--- src/rtl/mem_port_arbiter_pkg.sv ---
// Shared types and constants for the unified instruction/data memory port.
// RW_* encodings are also used by the data memory and the RAM_CTRL decode.
package mem_port_arbiter_pkg;

  typedef enum logic [1:0] {
    ARB_IDLE   = 2'd0,
    ARB_BUSY_I = 2'd1,
    ARB_BUSY_D = 2'd2
  } arb_state_e;

  localparam logic [1:0] FETCH_SIZE = 2'b10;
  localparam logic       RW_READ    = 1'b0;
  localparam logic       RW_WRITE   = 1'b1;

  // Enough for MEM_LAT up to 15.
  localparam int CNT_W = 4;

  // Width of a counter that must reach lim; never narrower than one bit.
  function automatic int starve_w(input int lim);
    return (lim < 1) ? 1 : $clog2(lim + 1);
  endfunction

endpackage

--- src/rtl/mem_port_arbiter_arb_priority.sv ---
// Winner select for the shared memory port: data normally wins a tie,
// fetch wins once the starvation counter has reached its limit.
module arb_priority
  import mem_port_arbiter_pkg::*;
#(
  parameter  int STARVE_LIM = 4,
  localparam int SW         = starve_w(STARVE_LIM)
) (
  input  logic          if_elig_i,
  input  logic          d_elig_i,
  input  logic [SW-1:0] starve_cnt_i,
  output logic          grant_if_o,
  output logic          grant_d_o
);

  localparam logic [SW-1:0] STARVE_MAX = SW'(STARVE_LIM);

  logic starved;

  assign starved = (starve_cnt_i == STARVE_MAX);

  always_comb begin
    grant_if_o = 1'b0;
    grant_d_o  = 1'b0;
    if (if_elig_i && d_elig_i) begin
      grant_if_o = starved;
      grant_d_o  = ~starved;
    end else begin
      grant_if_o = if_elig_i;
      grant_d_o  = d_elig_i;
    end
  end

endmodule

--- src/rtl/mem_port_arbiter.sv ---
// Arbitrates instruction fetch and MEM-stage data access onto one
// single-ported memory with fixed-latency transactions and ready pulses.
module mem_port_arbiter
  import mem_port_arbiter_pkg::*;
#(
  parameter int ADDR_W     = 8,
  parameter int DATA_W     = 32,
  parameter int MEM_LAT    = 2,
  parameter int STARVE_LIM = 4
) (
  input  logic              clk,
  input  logic              reset,
  input  logic              if_req,
  input  logic [ADDR_W-1:0] if_addr,
  output logic [DATA_W-1:0] if_rdata,
  output logic              if_ready,
  input  logic              d_req,
  input  logic              d_rw,
  input  logic [1:0]        d_size,
  input  logic [ADDR_W-1:0] d_addr,
  input  logic [DATA_W-1:0] d_wdata,
  output logic [DATA_W-1:0] d_rdata,
  output logic              d_ready,
  output logic              mem_en,
  output logic              mem_rw,
  output logic [1:0]        mem_size,
  output logic [ADDR_W-1:0] mem_addr,
  output logic [DATA_W-1:0] mem_wdata,
  input  logic [DATA_W-1:0] mem_rdata,
  output logic              stall_if,
  output logic              stall_mem
);

  localparam int                SW         = starve_w(STARVE_LIM);
  localparam logic [CNT_W-1:0]  CNT_LOAD   = CNT_W'(MEM_LAT - 1);
  localparam logic [SW-1:0]     STARVE_MAX = SW'(STARVE_LIM);

  arb_state_e        state_q, state_d;
  logic [CNT_W-1:0]  cnt_q, cnt_d;
  logic [SW-1:0]     starve_q, starve_d;

  logic              mem_en_q, mem_en_d;
  logic              mem_rw_q, mem_rw_d;
  logic [1:0]        mem_size_q, mem_size_d;
  logic [ADDR_W-1:0] mem_addr_q, mem_addr_d;
  logic [DATA_W-1:0] mem_wdata_q, mem_wdata_d;

  logic [DATA_W-1:0] if_rdata_q, if_rdata_d;
  logic              if_ready_q, if_ready_d;
  logic [DATA_W-1:0] d_rdata_q, d_rdata_d;
  logic              d_ready_q, d_ready_d;

  logic if_elig, d_elig;
  logic grant_if, grant_d;
  logic done, arb_now;

  // A requester acknowledged this cycle must not be re-granted before it drops.
  assign if_elig = if_req & ~if_ready_q;
  assign d_elig  = d_req  & ~d_ready_q;

  assign done    = (state_q != ARB_IDLE) && (cnt_q == '0);
  assign arb_now = (state_q == ARB_IDLE) || done;

  arb_priority #(
    .STARVE_LIM (STARVE_LIM)
  ) u_arb_priority (
    .if_elig_i    (if_elig),
    .d_elig_i     (d_elig),
    .starve_cnt_i (starve_q),
    .grant_if_o   (grant_if),
    .grant_d_o    (grant_d)
  );

  always_comb begin
    state_d     = state_q;
    cnt_d       = cnt_q;
    starve_d    = starve_q;
    mem_en_d    = mem_en_q;
    mem_rw_d    = mem_rw_q;
    mem_size_d  = mem_size_q;
    mem_addr_d  = mem_addr_q;
    mem_wdata_d = mem_wdata_q;
    if_rdata_d  = if_rdata_q;
    d_rdata_d   = d_rdata_q;
    if_ready_d  = 1'b0;
    d_ready_d   = 1'b0;

    if ((state_q != ARB_IDLE) && !done) begin
      cnt_d = cnt_q - 1'b1;
    end

    if (done) begin
      if (state_q == ARB_BUSY_I) begin
        if_rdata_d = mem_rdata;
        if_ready_d = 1'b1;
      end else begin
        if (mem_rw_q == RW_READ) begin
          d_rdata_d = mem_rdata;
        end
        d_ready_d = 1'b1;
      end
    end

    // Completion and the next grant share an edge, keeping mem_en high back-to-back.
    if (arb_now) begin
      if (grant_if) begin
        state_d     = ARB_BUSY_I;
        cnt_d       = CNT_LOAD;
        starve_d    = '0;
        mem_en_d    = 1'b1;
        mem_rw_d    = RW_READ;
        mem_size_d  = FETCH_SIZE;
        mem_addr_d  = if_addr;
        mem_wdata_d = '0;
      end else if (grant_d) begin
        state_d     = ARB_BUSY_D;
        cnt_d       = CNT_LOAD;
        mem_en_d    = 1'b1;
        mem_rw_d    = d_rw;
        mem_size_d  = d_size;
        mem_addr_d  = d_addr;
        mem_wdata_d = d_wdata;
        if (if_elig && (starve_q != STARVE_MAX)) begin
          starve_d = starve_q + 1'b1;
        end
      end else begin
        state_d  = ARB_IDLE;
        mem_en_d = 1'b0;
        mem_rw_d = RW_READ;
      end
    end
  end

  always_ff @(posedge clk or negedge reset) begin
    if (!reset) begin
      state_q     <= ARB_IDLE;
      cnt_q       <= '0;
      starve_q    <= '0;
      mem_en_q    <= 1'b0;
      mem_rw_q    <= 1'b0;
      mem_size_q  <= '0;
      mem_addr_q  <= '0;
      mem_wdata_q <= '0;
      if_rdata_q  <= '0;
      if_ready_q  <= 1'b0;
      d_rdata_q   <= '0;
      d_ready_q   <= 1'b0;
    end else begin
      state_q     <= state_d;
      cnt_q       <= cnt_d;
      starve_q    <= starve_d;
      mem_en_q    <= mem_en_d;
      mem_rw_q    <= mem_rw_d;
      mem_size_q  <= mem_size_d;
      mem_addr_q  <= mem_addr_d;
      mem_wdata_q <= mem_wdata_d;
      if_rdata_q  <= if_rdata_d;
      if_ready_q  <= if_ready_d;
      d_rdata_q   <= d_rdata_d;
      d_ready_q   <= d_ready_d;
    end
  end

  assign mem_en    = mem_en_q;
  assign mem_rw    = mem_rw_q;
  assign mem_size  = mem_size_q;
  assign mem_addr  = mem_addr_q;
  assign mem_wdata = mem_wdata_q;
  assign if_rdata  = if_rdata_q;
  assign if_ready  = if_ready_q;
  assign d_rdata   = d_rdata_q;
  assign d_ready   = d_ready_q;

  assign stall_if  = if_req & ~if_ready_q;
  assign stall_mem = d_req & ~d_ready_q;

endmodule

--- config.mk ---
export PLATFORM = ihp-sg13g2
export DESIGN_NAME = mem_port_arbiter
export DESIGN_NICKNAME = d
export VERILOG_FILES = /design/src/rtl/mem_port_arbiter_pkg.sv /design/src/rtl/mem_port_arbiter_arb_priority.sv /design/src/rtl/mem_port_arbiter.sv
export SDC_FILE = /design/constraint.sdc
export NUM_CORES = 1
export LEC_CHECK = 0
export ABC_AREA = 1
export BUFFER_PORTS_ARGS = -buffer_cell sg13g2_buf_2
export CAP_MARGIN = 0
export CELL_PAD_IN_SITES_DETAIL_PLACEMENT = 0
export CELL_PAD_IN_SITES_GLOBAL_PLACEMENT = 2
export CORE_MARGIN = 20
export CORE_UTILIZATION = 32
export CTS_CLUSTER_SIZE = 8
export DETAILED_ROUTE_END_ITERATION = 12
export GPL_ROUTABILITY_DRIVEN = 1
export GPL_TIMING_DRIVEN = 0
export PLACE_DENSITY = 0.88
export SETUP_SLACK_MARGIN = 0.15
export SYNTH_ARGS = -nofsm -noshare
export SYNTH_HDL_FRONTEND = slang
export SYNTH_SLANG_ARGS = --single-unit
export TNS_END_PERCENT = 30
--- constraint.sdc ---
create_clock -name clk -period 1.4 [get_ports clk]
set_clock_uncertainty 0.2 [all_clocks]
set_input_delay 0 -clock clk [delete_from_list [all_inputs] [get_ports clk]]
set_output_delay 0 -clock clk [all_outputs]
set_load 0.05 [all_outputs]
== Word level (Yosys, flattened, before mapping) ==
Cells that the tools add are included.

* $add $sub $neg: 2
* Eq/ne operators: 3
* Multiplexer cells: 25
* Bitwise operators: 7
* Reductions and logical operators: 15

{| class="wikitable"
|+ Operators with widths
! kind !! count
|-
| $mux W32 || 2
|-
| $mux W4 || 4
|-
| $mux W8 || 2
|-
| $mux W1 || 10
|-
| $mux W3 || 3
|-
| $mux W2 || 4
|-
| $reduce_and A3 Y1 || 2
|-
| $reduce_bool A2 Y1 || 3
|-
| $not A1 Y1 || 5
|-
| $logic_and A1 B1 Y1 || 4
|-
| $logic_not A4 Y1 || 1
|-
| $reduce_and A2 Y1 || 2
|-
| $sub A4 B1 Y4 const B || 1
|-
| $add A3 B1 Y3 const B || 1
|-
| $eq A3 B3 Y1 const B || 1
|-
| $ne A3 B3 Y1 const B || 1
|-
| $and A1 B1 Y1 || 2
|-
| $eq A2 B1 Y1 const B || 1
|-
| $logic_not A2 Y1 || 1
|-
| $logic_not A1 Y1 || 1
|-
| $logic_or A1 B1 Y1 || 1
|}

* Register bits: 119
* Input port bits: 87
* Output and inout port bits: 112

== Depth between registers and ports, before layout ==
Gate-level depths: netlist (run 1).

* Word-level depth: 8
* Mapped depth: 10
* Depth with buffers taken out: 8

== Hierarchy ==
From an unflattened synthesis (run 1), not the netlist that was laid out.

* Cells, all modules: 510
* Area, all modules: 9,057.5 um2

{| class="wikitable"
|+ By module, submodules not included
! module !! times used !! cells an instance !! area an instance (um2)
|-
| mem_port_arbiter || 1 || 502 || 8,984.9
|-
| arb_priority || 1 || 8 || 72.6
|}

== Worst setup path after synthesis (run 1) ==
No wires, ideal clock.

* Path kind: reg-to-reg
* Start: register d_ready_q (netlist: d_ready)
* End: register starve_q[0]
* Setup time: 129 ps
* Arrival time: 1,347 ps
* Data required time: 1,071 ps
* Path slack: -276 ps
* Stages on the path, launching flop included: 8
* Buffers on the path: 2
* Cell sequence: dfrbpq_1 > nor2b_1 > nand2_2 > nand2_1 > buf_4 > buf_2 > nand3_1 > o21ai_1

* Cells in the longest elaborated chain, start to end: 6

{| class="wikitable"
|+ RTL lines
! element !! RTL line !! source
|-
| from (decl) || mem_port_arbiter.sv:51 || <nowiki>logic d_ready_q, d_ready_d;</nowiki>
|-
| from (signal assigned) || mem_port_arbiter.sv:160 || <nowiki>d_ready_q <= d_ready_d;</nowiki>
|-
| $not A1 Y1 (*) || - ||
|-
| $and A1 B1 Y1 (*) || - ||
|-
| via stall_mem || mem_port_arbiter.sv:31 || <nowiki>output logic stall_mem</nowiki>
|-
| $logic_and A1 B1 Y1 || mem_port_arbiter_arb_priority.sv:25 || <nowiki>if (if_elig_i && d_elig_i) begin</nowiki>
|-
| $mux W1 || mem_port_arbiter_arb_priority.sv:25 ||
|-
| $reduce_bool A2 Y1 (no source line) || - ||
|-
| $reduce_and A3 Y1 (no source line) || - ||
|-
| to (signal assigned) || mem_port_arbiter.sv:151 || <nowiki>starve_q <= starve_d;</nowiki>
|-
| to (decl) || mem_port_arbiter.sv:40 || <nowiki>logic [SW-1:0] starve_q, starve_d;</nowiki>
|}

Mark *: on every way through the listed nets, which the timed path passes. The rest lies on a longest branch.
A chain may end at the register's enable or synchronous reset.

== Worst setup path in the final report (run 1) ==
* Start: register cnt_q[0]
* End: register d_ready_q (netlist: d_ready)

* Cells in the longest elaborated chain, start to end: 3

{| class="wikitable"
|+ RTL lines
! element !! RTL line !! source
|-
| from (decl) || mem_port_arbiter.sv:39 || <nowiki>logic [CNT_W-1:0] cnt_q, cnt_d;</nowiki>
|-
| from (signal assigned) || mem_port_arbiter.sv:150 || <nowiki>cnt_q <= cnt_d;</nowiki>
|-
| $logic_not A4 Y1 || mem_port_arbiter.sv:61 || <nowiki>assign done = (state_q != ARB_IDLE) && (cnt_q == '0);</nowiki>
|-
| $logic_and A1 B1 Y1 || mem_port_arbiter.sv:61 ||
|-
| $mux W1 || mem_port_arbiter.sv:92 || <nowiki>if (done) begin</nowiki>
|-
| via d_ready_d || mem_port_arbiter.sv:51 ||
|}

The timed path passes the listed nets, and every way through them passes these cells.

==> flow_metrics.env, run 1 <==
export IMPL_run_status="finished, violations left"
export IMPL_violations="hold timing, fanout limit, setup timing"
export IMPL_setup_slack_ns=-0.143
export IMPL_power_density_nw_per_um2=1230
export IMPL_port_buffer_count=198
export IMPL_ys_types=18
export IMPL_synthesized_netlist_cell_count=519
export IMPL_timing_final_crit_period_ns=1.54
export IMPL_aggregate_routed_wire_length_mm=31.6
export IMPL_drv_fanout=1
export IMPL_n_antenna_cell=0
export IMPL_kind_of_end_point_of_the_critical_path="flip-flop"
export IMPL_crit_fanout=3
export IMPL_finish_instance_area_sq_um=17500
export IMPL_io_pins=199
export IMPL_postSynthNetCount=606
export IMPL_post_detailed_placement_cell_area_sq_um=11300
export IMPL_fp_dieArea_sq_um=43200
export IMPL_setup_viol=58
export IMPL_clk_transition_reported_paths_ns=0.02
export IMPL_synth_avg_cell_area_sq_um=17.4
export IMPL_yosysWarningCount=1
export IMPL_cellLeakagePower_nw=831
export IMPL_cp_required_ns=1.46
export IMPL_detail_route_vias_per_cell=5.48
export IMPL_finalHoldViolations=3
export IMPL_post_route_period_util_pct=110
export IMPL_final_core_utilization_pct=64.3
export IMPL_grt_setup_unrepaired="yes"
export IMPL_drt_pass1_iterations=4
export IMPL_clock_fmax_mhz=648
export IMPL_number_of_antenna_violations_at_the_first_check_in_global_routing=0
export IMPL_via_count_of_the_first_global_routing_pass=5908
export IMPL_htree_levels=5
export IMPL_initial_utilization_pct=33.1
export IMPL_yosys_register_bits=119
export IMPL_fillCellCount=1241
export IMPL_tapcell_inserted=0
export IMPL_detailed_route_wire_length_per_cell_um=30.7
export IMPL_slew_headroom_pct=88.9
export IMPL_drc_errors=0
export IMPL_timing_worst_setup_path_type="flip-flop to flip-flop"
export IMPL_p_total_mw=21.5
export IMPL_cp_arrival_ns=1.60
export IMPL_max_clock_path_buffers=3
export IMPL_drt_initial_drc_count=329
export IMPL_postRouteAntennaNets=0
export IMPL_total_cts_buffers=49
export IMPL_startpoint_type="flip-flop"
export IMPL_fraction_of_final_layout_cells_sized_beyond_drive_strength_1_pct=36.7
export IMPL_tritoncts_num_sinks=119
export IMPL_worstHoldPathType="primary input to flip-flop"
export IMPL_grt_pass1_wl_mm=46.0
export IMPL_max_cap_viol=0
export IMPL_power_ir_vdd_worst_uv=40900
export IMPL_fp_dieH_um=208
export IMPL_dr_vias=5644
export IMPL_gp_routability_congestion=0.597
export IMPL_cts_root_buffer="buf_8"
export IMPL_nets=1109
export IMPL_post_synth_top_area_cell="dfrbpq_1"
export IMPL_fin_hold_ws_ns=-0.0437
export IMPL_grt_start_max_net_pins=17
export IMPL_area_sequential_sq_um=5850
export IMPL_cts_tree="built"
export IMPL_ys_top_cells_by_area="dfrbpq_1 65%, o21ai_1 7.5%, nand3_1 5.5%"
export IMPL_place_detailed_hpwl_mm=19.9
export IMPL_die_x_um=208
export IMPL_syn_cell_area_sq_um=9020
export IMPL_syn2layout_area_growth_pct=93.9
export IMPL_max_slew_worst_pin_slew_ns=0.279
export IMPL_grt_overflow_total=0
export IMPL_multi_input_area_sq_um=2570
export IMPL_sequential_element_share_of_the_synthesized_area_pct=64.6
export IMPL_netlist_area_leader_share_pct=64.6
export IMPL_fp_coreArea_sq_um=27200
export IMPL_timing_max_transition_violations_final=0
export IMPL_grt_total_usage_pct=9.65
export IMPL_floorplan_rows=43
export IMPL_clock_latency_on_the_worst_skew_pair_ns=0.37
-- cell families after synthesis --
group | count (synthesis) | synth area share (%)
DFF | 119 | 64.6
xor gates and xnor gates | 1 | 0.161
AOI/OAI and AO/OA | 112 | 11.4
buffers and inverters | 116 | 8.57
and+or+nand+nor | 171 | 15.3
-- synth_stat cells --
cell type and n:
dfrbpq_1 119, nand2b_1 1, nand2_2 2, buf_1 5, inv_1 88, nor2_1 40
buf_2 14, a21oi_1 34, nor2_2 2, nor3_2 1, buf_4 9, nand3_1 55
a21o_1 2, a21oi_2 1, o21ai_1 75, nor2b_1 6, xnor2_1 1, nand2_1 64
-- power by group --
part	internal, mW	switching (mW)	total (mW)
combinational	4.31	5.10	9.41
clock	3.41	1.37	4.78
sequential	6.74	0.572	7.31
total	14.5	7.05	21.5
-- repair_timing --
| item | in CTS | in global routing |
|---|---|---|
| setup buffers | 55 | 8 |
| gates resized for setup | 194 | 20 |
| hold buffers | 139 | 1 |
| endpoints found under the hold margin | 110 | 4 |
| pin swaps | 54 | 26 |
| setup endpoints to repair | 113 | 116 |
-- cell usage in the layout (no fill, tap or decap), types with 2 or more instances in the layout --
master and n:
nor2_2 21, a21o_1 2, nand2_2 10, inv_1 97, nor2_1 21, nor2b_2 4, nand2_1 56, nand3_1 55
a21oi_2 8, dlygate4sd3_1 140, a21oi_1 27, dfrbpq_2 9, buf_1 65, o21ai_1 75, buf_16 56, dfrbpq_1 110
buf_4 3, buf_8 55, nor2b_1 2, buf_2 211
-- worst paths after layout --
| path | start | to | slack, ns | depth (start not counted) |
|---|---|---|---|---|
| worst min-delay path | if_req | cnt_q[2]$_DFF_PN0_ | -0.04 | 8 |
| worst max register to register | cnt_q[0]$_DFF_PN0_ | d_ready$_DFF_PN0_ | -0.14 | 14 |
| worst max-delay path | cnt_q[0]$_DFF_PN0_ | d_ready$_DFF_PN0_ | -0.14 | 14 |
| worst min register to register | d_rdata[18]$_DFFE_PN0P_ | d_rdata[18]$_DFFE_PN0P_ | 0.09 | 2 |
| max in group asynchronous | reset | d_rdata[2]$_DFFE_PN0P_ | 0.32 | 6 |
| min in group asynchronous | reset | mem_wdata[18]$_DFFE_PN0P_ | 0.02 | 3 |
-- sequential cells by signal (all words and copies together), names as in the netlist --
signal	cells
d_rdata	32
if_rdata	32
mem_wdata	32
mem_addr	8
cnt_q	4
starve_q	3
mem_size	2
state_q	2
d_ready	1
if_ready	1
mem_en	1
mem_rw	1
-- per-stage QoR --
step | cells | setup slack, ns | setup TNS [ns]
2_1_floorplan | 519 | 0.0667 | 0
3_3_place_gp | 717 | -0.539 | -58.78
3_5_place_dp | 768 | -0.435 | -32.82
4_1_cts | 1021 | -0.0430 | -0.238
5_1_grt | 1030 | -0.226 | -9.19
6_report | 1030 | -0.143 | -2.09
-- worst max-delay path: stages (launching register included) --
cell      delay, ns
dfrbpq_2       0.18
nor3_2         0.11
buf_2          0.11
buf_1          0.08
nand2_2        0.07
nor2_2         0.08
buf_1          0.08
buf_1          0.07
buf_1          0.07
buf_1          0.07
buf_1          0.07
buf_1          0.06
buf_1          0.06
buf_1          0.06
buf_1          0.06
-- routing by layer --
layer   share of wire (%)  track usage, %  wire (um)
Metal2                 53            24.5      16900
Metal3                 43            14.8      13700
Metal4                3.2           0.426       1010
Metal5             0.0063               0          2
-- layout make-up --
| cell class | instances | area share [%] |
|---|---|---|
| timing repair buffer | 452 | 34.8 |
| sequential | 119 | 33.4 |
| multi-input combinational | 284 | 14.7 |
| clock buffer | 50 | 8.64 |
| buffer | 28 | 5.41 |
| inverter | 88 | 2.74 |
| clock inverter | 9 | 0.280 |
Note: power is estimated with default switching activity, not from simulation.
==> run 2, diff against run 1 <==
--- a/config.mk
+++ b/config.mk
@@ -8,15 +8,13 @@
 export ABC_AREA = 1
 export BUFFER_PORTS_ARGS = -buffer_cell sg13g2_buf_2
 export CAP_MARGIN = 0
-export CELL_PAD_IN_SITES_DETAIL_PLACEMENT = 0
-export CELL_PAD_IN_SITES_GLOBAL_PLACEMENT = 2
 export CORE_MARGIN = 20
-export CORE_UTILIZATION = 32
+export CORE_UTILIZATION = 37
 export CTS_CLUSTER_SIZE = 8
 export DETAILED_ROUTE_END_ITERATION = 12
 export GPL_ROUTABILITY_DRIVEN = 1
 export GPL_TIMING_DRIVEN = 0
-export PLACE_DENSITY = 0.88
+export PLACE_DENSITY = 0.69
 export SETUP_SLACK_MARGIN = 0.15
 export SYNTH_ARGS = -nofsm -noshare
 export SYNTH_HDL_FRONTEND = slang
==> run 2 against run 1 <==
The flow finishes with violations (fanout limit, setup timing). Combinational power decreased by 3.2%. Flip-flop and latch count unchanged. Final area increased by 0.27%. Utilization increased by 10 points. Register-to-register slack got worse by 0.06 ns. Power decreased by 1.1%. Clock-buffer cell count decreased by 1. Global-route usage increased by 1.6 points. Via count increased by 5.6%. Worst setup slack got worse by 0.064 ns. Critical path type unchanged. Largest cell class unchanged.
==> flow_metrics.env, run 2 (synthesis results as in run 1) <==
export IMPL_cp_arrival_ns=1.65
export IMPL_drt_initial_drc_count=430
export IMPL_max_clock_path_buffers=3
export IMPL_timing_worst_setup_path_type="flip-flop to flip-flop"
export IMPL_critPathMaxStageDelay_ns=0.19
export IMPL_postRouteAntennaNets=0
export IMPL_startpoint_type="flip-flop"
export IMPL_final_common_cell="buf_2"
export IMPL_fraction_of_final_layout_cells_sized_beyond_drive_strength_1_pct=40.3
export IMPL_cp_required_ns=1.44
export IMPL_clock_latency_on_the_worst_skew_pair_ns=0.36
export IMPL_tapcell_inserted=0
export IMPL_top_layer="Metal5"
export IMPL_clock_fmax_mhz=622
export IMPL_fillCellCount=851
export IMPL_timing_max_transition_violations_final=0
export IMPL_fp_dieArea_sq_um=38500
export IMPL_finalHoldViolations=0
export IMPL_post_detailed_placement_cell_area_sq_um=11300
export IMPL_crit_fanout=2
export IMPL_fp_coreArea_sq_um=23600
export IMPL_finish_instance_area_sq_um=17500
export IMPL_metal4_length_mm=2.39
export IMPL_fp_dieH_um=196
export IMPL_post_route_period_util_pct=115
export IMPL_grt_overflow_total=0
export IMPL_grt_start_max_net_pins=17
export IMPL_total_cts_buffers=49
export IMPL_kind_of_end_point_of_the_critical_path="flip-flop"
export IMPL_cellLeakagePower_nw=623
export IMPL_htree_levels=5
export IMPL_critical_path_top_cell_by_count="buf_2"
export IMPL_slew_headroom_pct=88.4
export IMPL_setup_slack_ns=-0.207
export IMPL_number_of_antenna_violations_at_the_first_check_in_global_routing=0
export IMPL_violations="fanout limit, setup timing"
export IMPL_most_frequent_cells_in_the_layout="223 x buf_2, 141 x dlygate4sd3_1, 114 x dfrbpq_1, 97 x inv_1, 75 x o21ai_1"
export IMPL_place_detailed_hpwl_mm=19.2
export IMPL_final_core_utilization_pct=74.4
export IMPL_setup_viol=98
export IMPL_max_cap_viol=0
export IMPL_detailed_route_wire_length_per_cell_um=33.2
export IMPL_path_cells="nor3_2 > buf_1 > buf_2 > buf_2 > buf_2 > buf_2 > buf_1 > buf_1 > buf_1 > buf_1 > buf_2 > buf_2 > buf_2 > buf_2 > a21oi_2"
export IMPL_io_pins=199
export IMPL_grt_pass1_wl_mm=48.2
export IMPL_timing_final_crit_period_ns=1.61
export IMPL_die_x_um=196
export IMPL_drt_metal2_wl_mm=18.0
export IMPL_power_density_nw_per_um2=1210
export IMPL_worstHoldPathType="primary input to flip-flop"
export IMPL_detail_route_vias_per_cell=5.84
export IMPL_drv_fanout=1
export IMPL_cts_root_buffer="buf_8"
export IMPL_grt_setup_unrepaired="yes"
export IMPL_p_total_mw=21.3
export IMPL_drt_pass1_iterations=4
export IMPL_nets=1100
export IMPL_worst_path_max_delay_cell="dfrbpq_2"
export IMPL_aggregate_routed_wire_length_mm=33.9
export IMPL_n_antenna_cell=0
export IMPL_syn2layout_area_growth_pct=94.4
export IMPL_cts_tree="built"
export IMPL_run_status="finished, violations left"
export IMPL_max_slew_worst_pin_slew_ns=0.291
export IMPL_initial_utilization_pct=38.3
export IMPL_route_metal3_wl_mm=13.4
export IMPL_tritoncts_num_sinks=119
export IMPL_dr_vias=5961
export IMPL_floorplan_rows=40
export IMPL_drc_errors=0
export IMPL_via_count_of_the_first_global_routing_pass=6036
export IMPL_power_ir_vdd_worst_uv=17000
export IMPL_grt_total_usage_pct=11.2
export IMPL_gp_routability_congestion=0.594
export IMPL_port_buffer_count=198
export IMPL_clk_transition_reported_paths_ns=0.03
run 2: cell count changes in the layout (fill, tap and decap cells not counted), sizes merged:
cell         before  now
dlygate4sd3     140  141
buf             390  379
run 2: stage by stage:
| stage | instances | hold slack, ns | worst slack [ns] | TNS [ns] |
|---|---|---|---|---|
| after floorplan | 519 | -0.103 | 0.0667 | 0 |
| after global placement | 717 | -0.0258 | -0.478 | -52.78 |
| after detailed placement | 768 | -0.0243 | -0.435 | -32.28 |
| after CTS | 1006 | -0.0348 | -0.0947 | -0.137 |
| after global routing | 1020 | -0.00439 | -0.289 | -8.87 |
| final | 1020 | 0.0104 | -0.207 | -5.44 |
run 2: worst paths after layout:
| path | start | to | slack (ns) | depth (start not counted) |
|---|---|---|---|---|
| setup / recovery | cnt_q[0]$_DFF_PN0_ | cnt_q[3]$_DFF_PN0_ | -0.21 | 15 |
| hold / removal | if_req | cnt_q[2]$_DFF_PN0_ | 0.01 | 9 |
| setup reg to reg | cnt_q[0]$_DFF_PN0_ | cnt_q[3]$_DFF_PN0_ | -0.21 | 15 |
| hold reg to reg | d_rdata[17]$_DFFE_PN0P_ | d_rdata[17]$_DFFE_PN0P_ | 0.09 | 2 |
| max in group asynchronous | reset | d_rdata[1]$_DFFE_PN0P_ | 0.25 | 6 |
| min in group asynchronous | reset | mem_wdata[31]$_DFFE_PN0P_ | 0.17 | 3 |
run 2: routing by layer:
metal	track usage (%)	up-vias
Metal3	15.8	340
Metal4	1.16	4
Metal2	29.7	2857
Metal1	-	2760
Metal5	0	-
run 2: cell type report:
cell class,instances,area (sq um),area share (%)
plain buffers,28,918,5.23
clock buffers,49,1500,8.57
clock inverters,9,49.0,0.279
inverters,88,479,2.73
multi-input cells,284,2690,15.4
flip-flops and latches,119,5840,33.3
repair buffers,443,6060,34.6
run 2: timing repair:
item / CTS / global route
resized for setup: 212 / 33
endpoints found under the hold margin: 123 / 15
pin swaps: 58 / 6
setup endpoints to repair: 113 / 134
setup buffers: 48 / 5
gates cloned: 0 / 0
hold buffers: 132 / 9
run 2: where the power goes:
group | internal (mW) | total [mW] | switching (mW)
Sequential | 6.73 | 7.34 | 0.610
Clock | 3.40 | 4.81 | 1.40
Combinational | 3.94 | 9.11 | 5.17
Total | 14.1 | 21.3 | 7.18
run 2: critical path: cells and delay by family, from the launching register on:
family / cells / cell delay [ns]
compound gates: 1 / 0.05
flops: 1 / 0.19
buf+inv: 13 / 0.92
simple gates: 1 / 0.11
==> run 3, diff against run 2 <==
--- a/config.mk
+++ b/config.mk
@@ -14,7 +14,7 @@
 export DETAILED_ROUTE_END_ITERATION = 12
 export GPL_ROUTABILITY_DRIVEN = 1
 export GPL_TIMING_DRIVEN = 0
-export PLACE_DENSITY = 0.69
+export PLACE_DENSITY = 0.66
 export SETUP_SLACK_MARGIN = 0.15
 export SYNTH_ARGS = -nofsm -noshare
 export SYNTH_HDL_FRONTEND = slang
==> run 3 against run 2 <==
The run ends with hold timing, fanout limit, setup timing unresolved. Power grew 0.31%. Worst setup slack gained 0.096 ns. Utilization shrank 0.74 points. Clock-buffer cell count is the same. Hold slack lost 0.12 ns. Die area is the same. Global-route usage shrank 0.64 points. Register-to-register slack gained 0.096 ns. Non-clock buffer count shrank 19. Via count shrank 2.1%. Clock power is essentially flat. Largest power group unchanged.
==> flow_metrics.env, run 3 (synthesis results as in run 1) <==
export IMPL_run_status="finished, violations left"
export IMPL_violations="hold timing, fanout limit, setup timing"
export IMPL_grt_setup_unrepaired="yes"
export IMPL_drt_initial_drc_count=512
export IMPL_drt_pass1_iterations=5
export IMPL_floorplan_rows=40
export IMPL_postRouteAntennaNets=0
export IMPL_place_worst_setup_slack_ns=-0.457
export IMPL_fin_hold_ws_ns=-0.107
export IMPL_n_antenna_cell=0
export IMPL_worstHoldPathType="primary input to flip-flop"
export IMPL_clock_fmax_mhz=662
export IMPL_max_slew_worst_pin_slew_ns=0.269
export IMPL_max_clock_path_buffers=3
export IMPL_startpoint_type="flip-flop"
export IMPL_post_detailed_placement_cell_area_sq_um=11300
export IMPL_fraction_of_final_layout_cells_sized_beyond_drive_strength_1_pct=39.0
export IMPL_timing_final_crit_period_ns=1.51
export IMPL_clk_transition_reported_paths_ns=0.02
export IMPL_drt_metal2_wl_mm=17.8
export IMPL_kind_of_end_point_of_the_critical_path="flip-flop"
export IMPL_aggregate_routed_wire_length_mm=32.8
export IMPL_fp_dieArea_sq_um=38500
export IMPL_detailed_route_wire_length_per_cell_um=32.8
export IMPL_place_detailed_hpwl_mm=19.3
export IMPL_detail_route_vias_per_cell=5.83
export IMPL_fp_dieH_um=196
export IMPL_slew_headroom_pct=89.3
export IMPL_timing_worst_setup_path_type="flip-flop to flip-flop"
export IMPL_nets=1081
export IMPL_metal4_length_mm=2.11
export IMPL_finish_instance_area_sq_um=17400
export IMPL_cp_required_ns=1.40
export IMPL_route_metal3_wl_mm=13.0
export IMPL_grt_pass1_wl_mm=45.9
export IMPL_final_common_cell="buf_2"
export IMPL_io_pins=199
export IMPL_timing_max_transition_violations_final=0
export IMPL_setup_viol=13
export IMPL_post_route_period_util_pct=108
export IMPL_cp_arrival_ns=1.51
export IMPL_grt_overflow_total=0
export IMPL_finalHoldViolations=3
export IMPL_number_of_antenna_violations_at_the_first_check_in_global_routing=0
export IMPL_drc_errors=0
export IMPL_max_cap_viol=0
export IMPL_fillCellCount=868
export IMPL_htree_levels=5
export IMPL_postCtsHoldBufs=134
export IMPL_total_cts_buffers=49
export IMPL_via_count_of_the_first_global_routing_pass=5793
export IMPL_dr_vias=5836
export IMPL_gp_routability_congestion=0.605
export IMPL_clock_latency_on_the_worst_skew_pair_ns=0.37
export IMPL_fp_coreArea_sq_um=23600
export IMPL_syn2layout_area_growth_pct=92.5
export IMPL_tapcell_inserted=0
export IMPL_grt_total_usage_pct=10.6
export IMPL_initial_utilization_pct=38.3
export IMPL_port_buffer_count=198
export IMPL_setup_slack_ns=-0.111
export IMPL_power_ir_vdd_worst_uv=19500
export IMPL_cts_root_buffer="buf_8"
export IMPL_drv_fanout=1
export IMPL_cts_tree="built"
export IMPL_cellLeakagePower_nw=631
export IMPL_power_density_nw_per_um2=1230
export IMPL_most_frequent_cells_in_the_layout="204 x buf_2, 134 x dlygate4sd3_1, 113 x dfrbpq_1, 97 x inv_1, 75 x o21ai_1"
export IMPL_crit_fanout=8
export IMPL_grt_start_max_net_pins=17
export IMPL_die_x_um=196
export IMPL_tritoncts_num_sinks=119
[run 3: cell types whose count changed in the layout (fill, tap and decap cells not counted), moves of 2 or more]
cell,change
nor2_1,+2
a21oi_1,+10
buf_16,+2
buf_4,+2
nand2_2,+4
a21oi_2,-10
buf_1,+2
nand2_1,-4
nor2_2,-2
dlygate4sd3_1,-7
buf_2,-19
[run 3: worst paths after layout]
| check | from | endpoint | slack [ns] | depth (start not counted) |
|---|---|---|---|---|
| worst max-delay path | cnt_q[0]$_DFF_PN0_ | mem_wdata[11]$_DFFE_PN0P_ | -0.11 | 8 |
| worst min-delay path | if_req | cnt_q[2]$_DFF_PN0_ | -0.11 | 7 |
| worst max register to register | cnt_q[0]$_DFF_PN0_ | mem_wdata[11]$_DFFE_PN0P_ | -0.11 | 8 |
| worst min register to register | d_rdata[16]$_DFFE_PN0P_ | d_rdata[16]$_DFFE_PN0P_ | 0.09 | 2 |
| max in group asynchronous | reset | d_rdata[16]$_DFFE_PN0P_ | 0.42 | 5 |
| min in group asynchronous | reset | if_rdata[14]$_DFFE_PN0P_ | 0 | 3 |
[run 3: through the flow]
| stage | setup TNS [ns] | power (mW) | std cells | utilization [%] |
|---|---|---|---|---|
| detailed placement | -31.36 | 13.4 | 767 | 47.9 |
| global route | -1.84 | 22.0 | 1001 | 73.6 |
| global placement | -52.42 | 13.0 | 717 | 46.3 |
| finish | -0.365 | 21.3 | 1001 | 73.6 |
| floorplan | 0 | 11.2 | 519 | - |
| CTS | 0 | 19.8 | 988 | 69.3 |
[run 3: area by class of cell]
class	count	area, sq um	share of cell area, %
timing repair buffer	424	5920	34.1
clock inverter	9	49.0	0.282
inverter	88	479	2.76
sequential	119	5840	33.6
multi-input combinational	284	2650	15.2
clock buffer	49	1500	8.66
buffer	28	933	5.37
[run 3: timing repair]
action	in CTS	in global routing
pin swaps	12	32
setup buffers	29	13
endpoints found under the hold margin	110	3
gates cloned	0	0
gates resized for setup	138	97
setup endpoints to repair	113	116
[run 3: layer usage]
layer	track usage, %	up-vias	part of all wire (%)
Metal4	0.585	0	6.4
Metal1	-	2724	-
Metal2	28.3	2789	54
Metal3	15.1	323	39
Metal5	0	-	0
[run 3: worst max-delay path: stages (launching register included)]
cell      delay (ns)
dfrbpq_2        0.18
nor3_2          0.18
a21oi_2         0.11
nor2_2          0.15
buf_8           0.12
buf_8           0.07
buf_8           0.07
nand3_1         0.12
o21ai_1         0.13
[run 3: power breakdown]
part	internal [mW]	switching (mW)	total (mW)
registers	6.73	0.596	7.33
logic	4.04	5.14	9.18
clock network	3.40	1.41	4.82
total	14.2	7.15	21.3
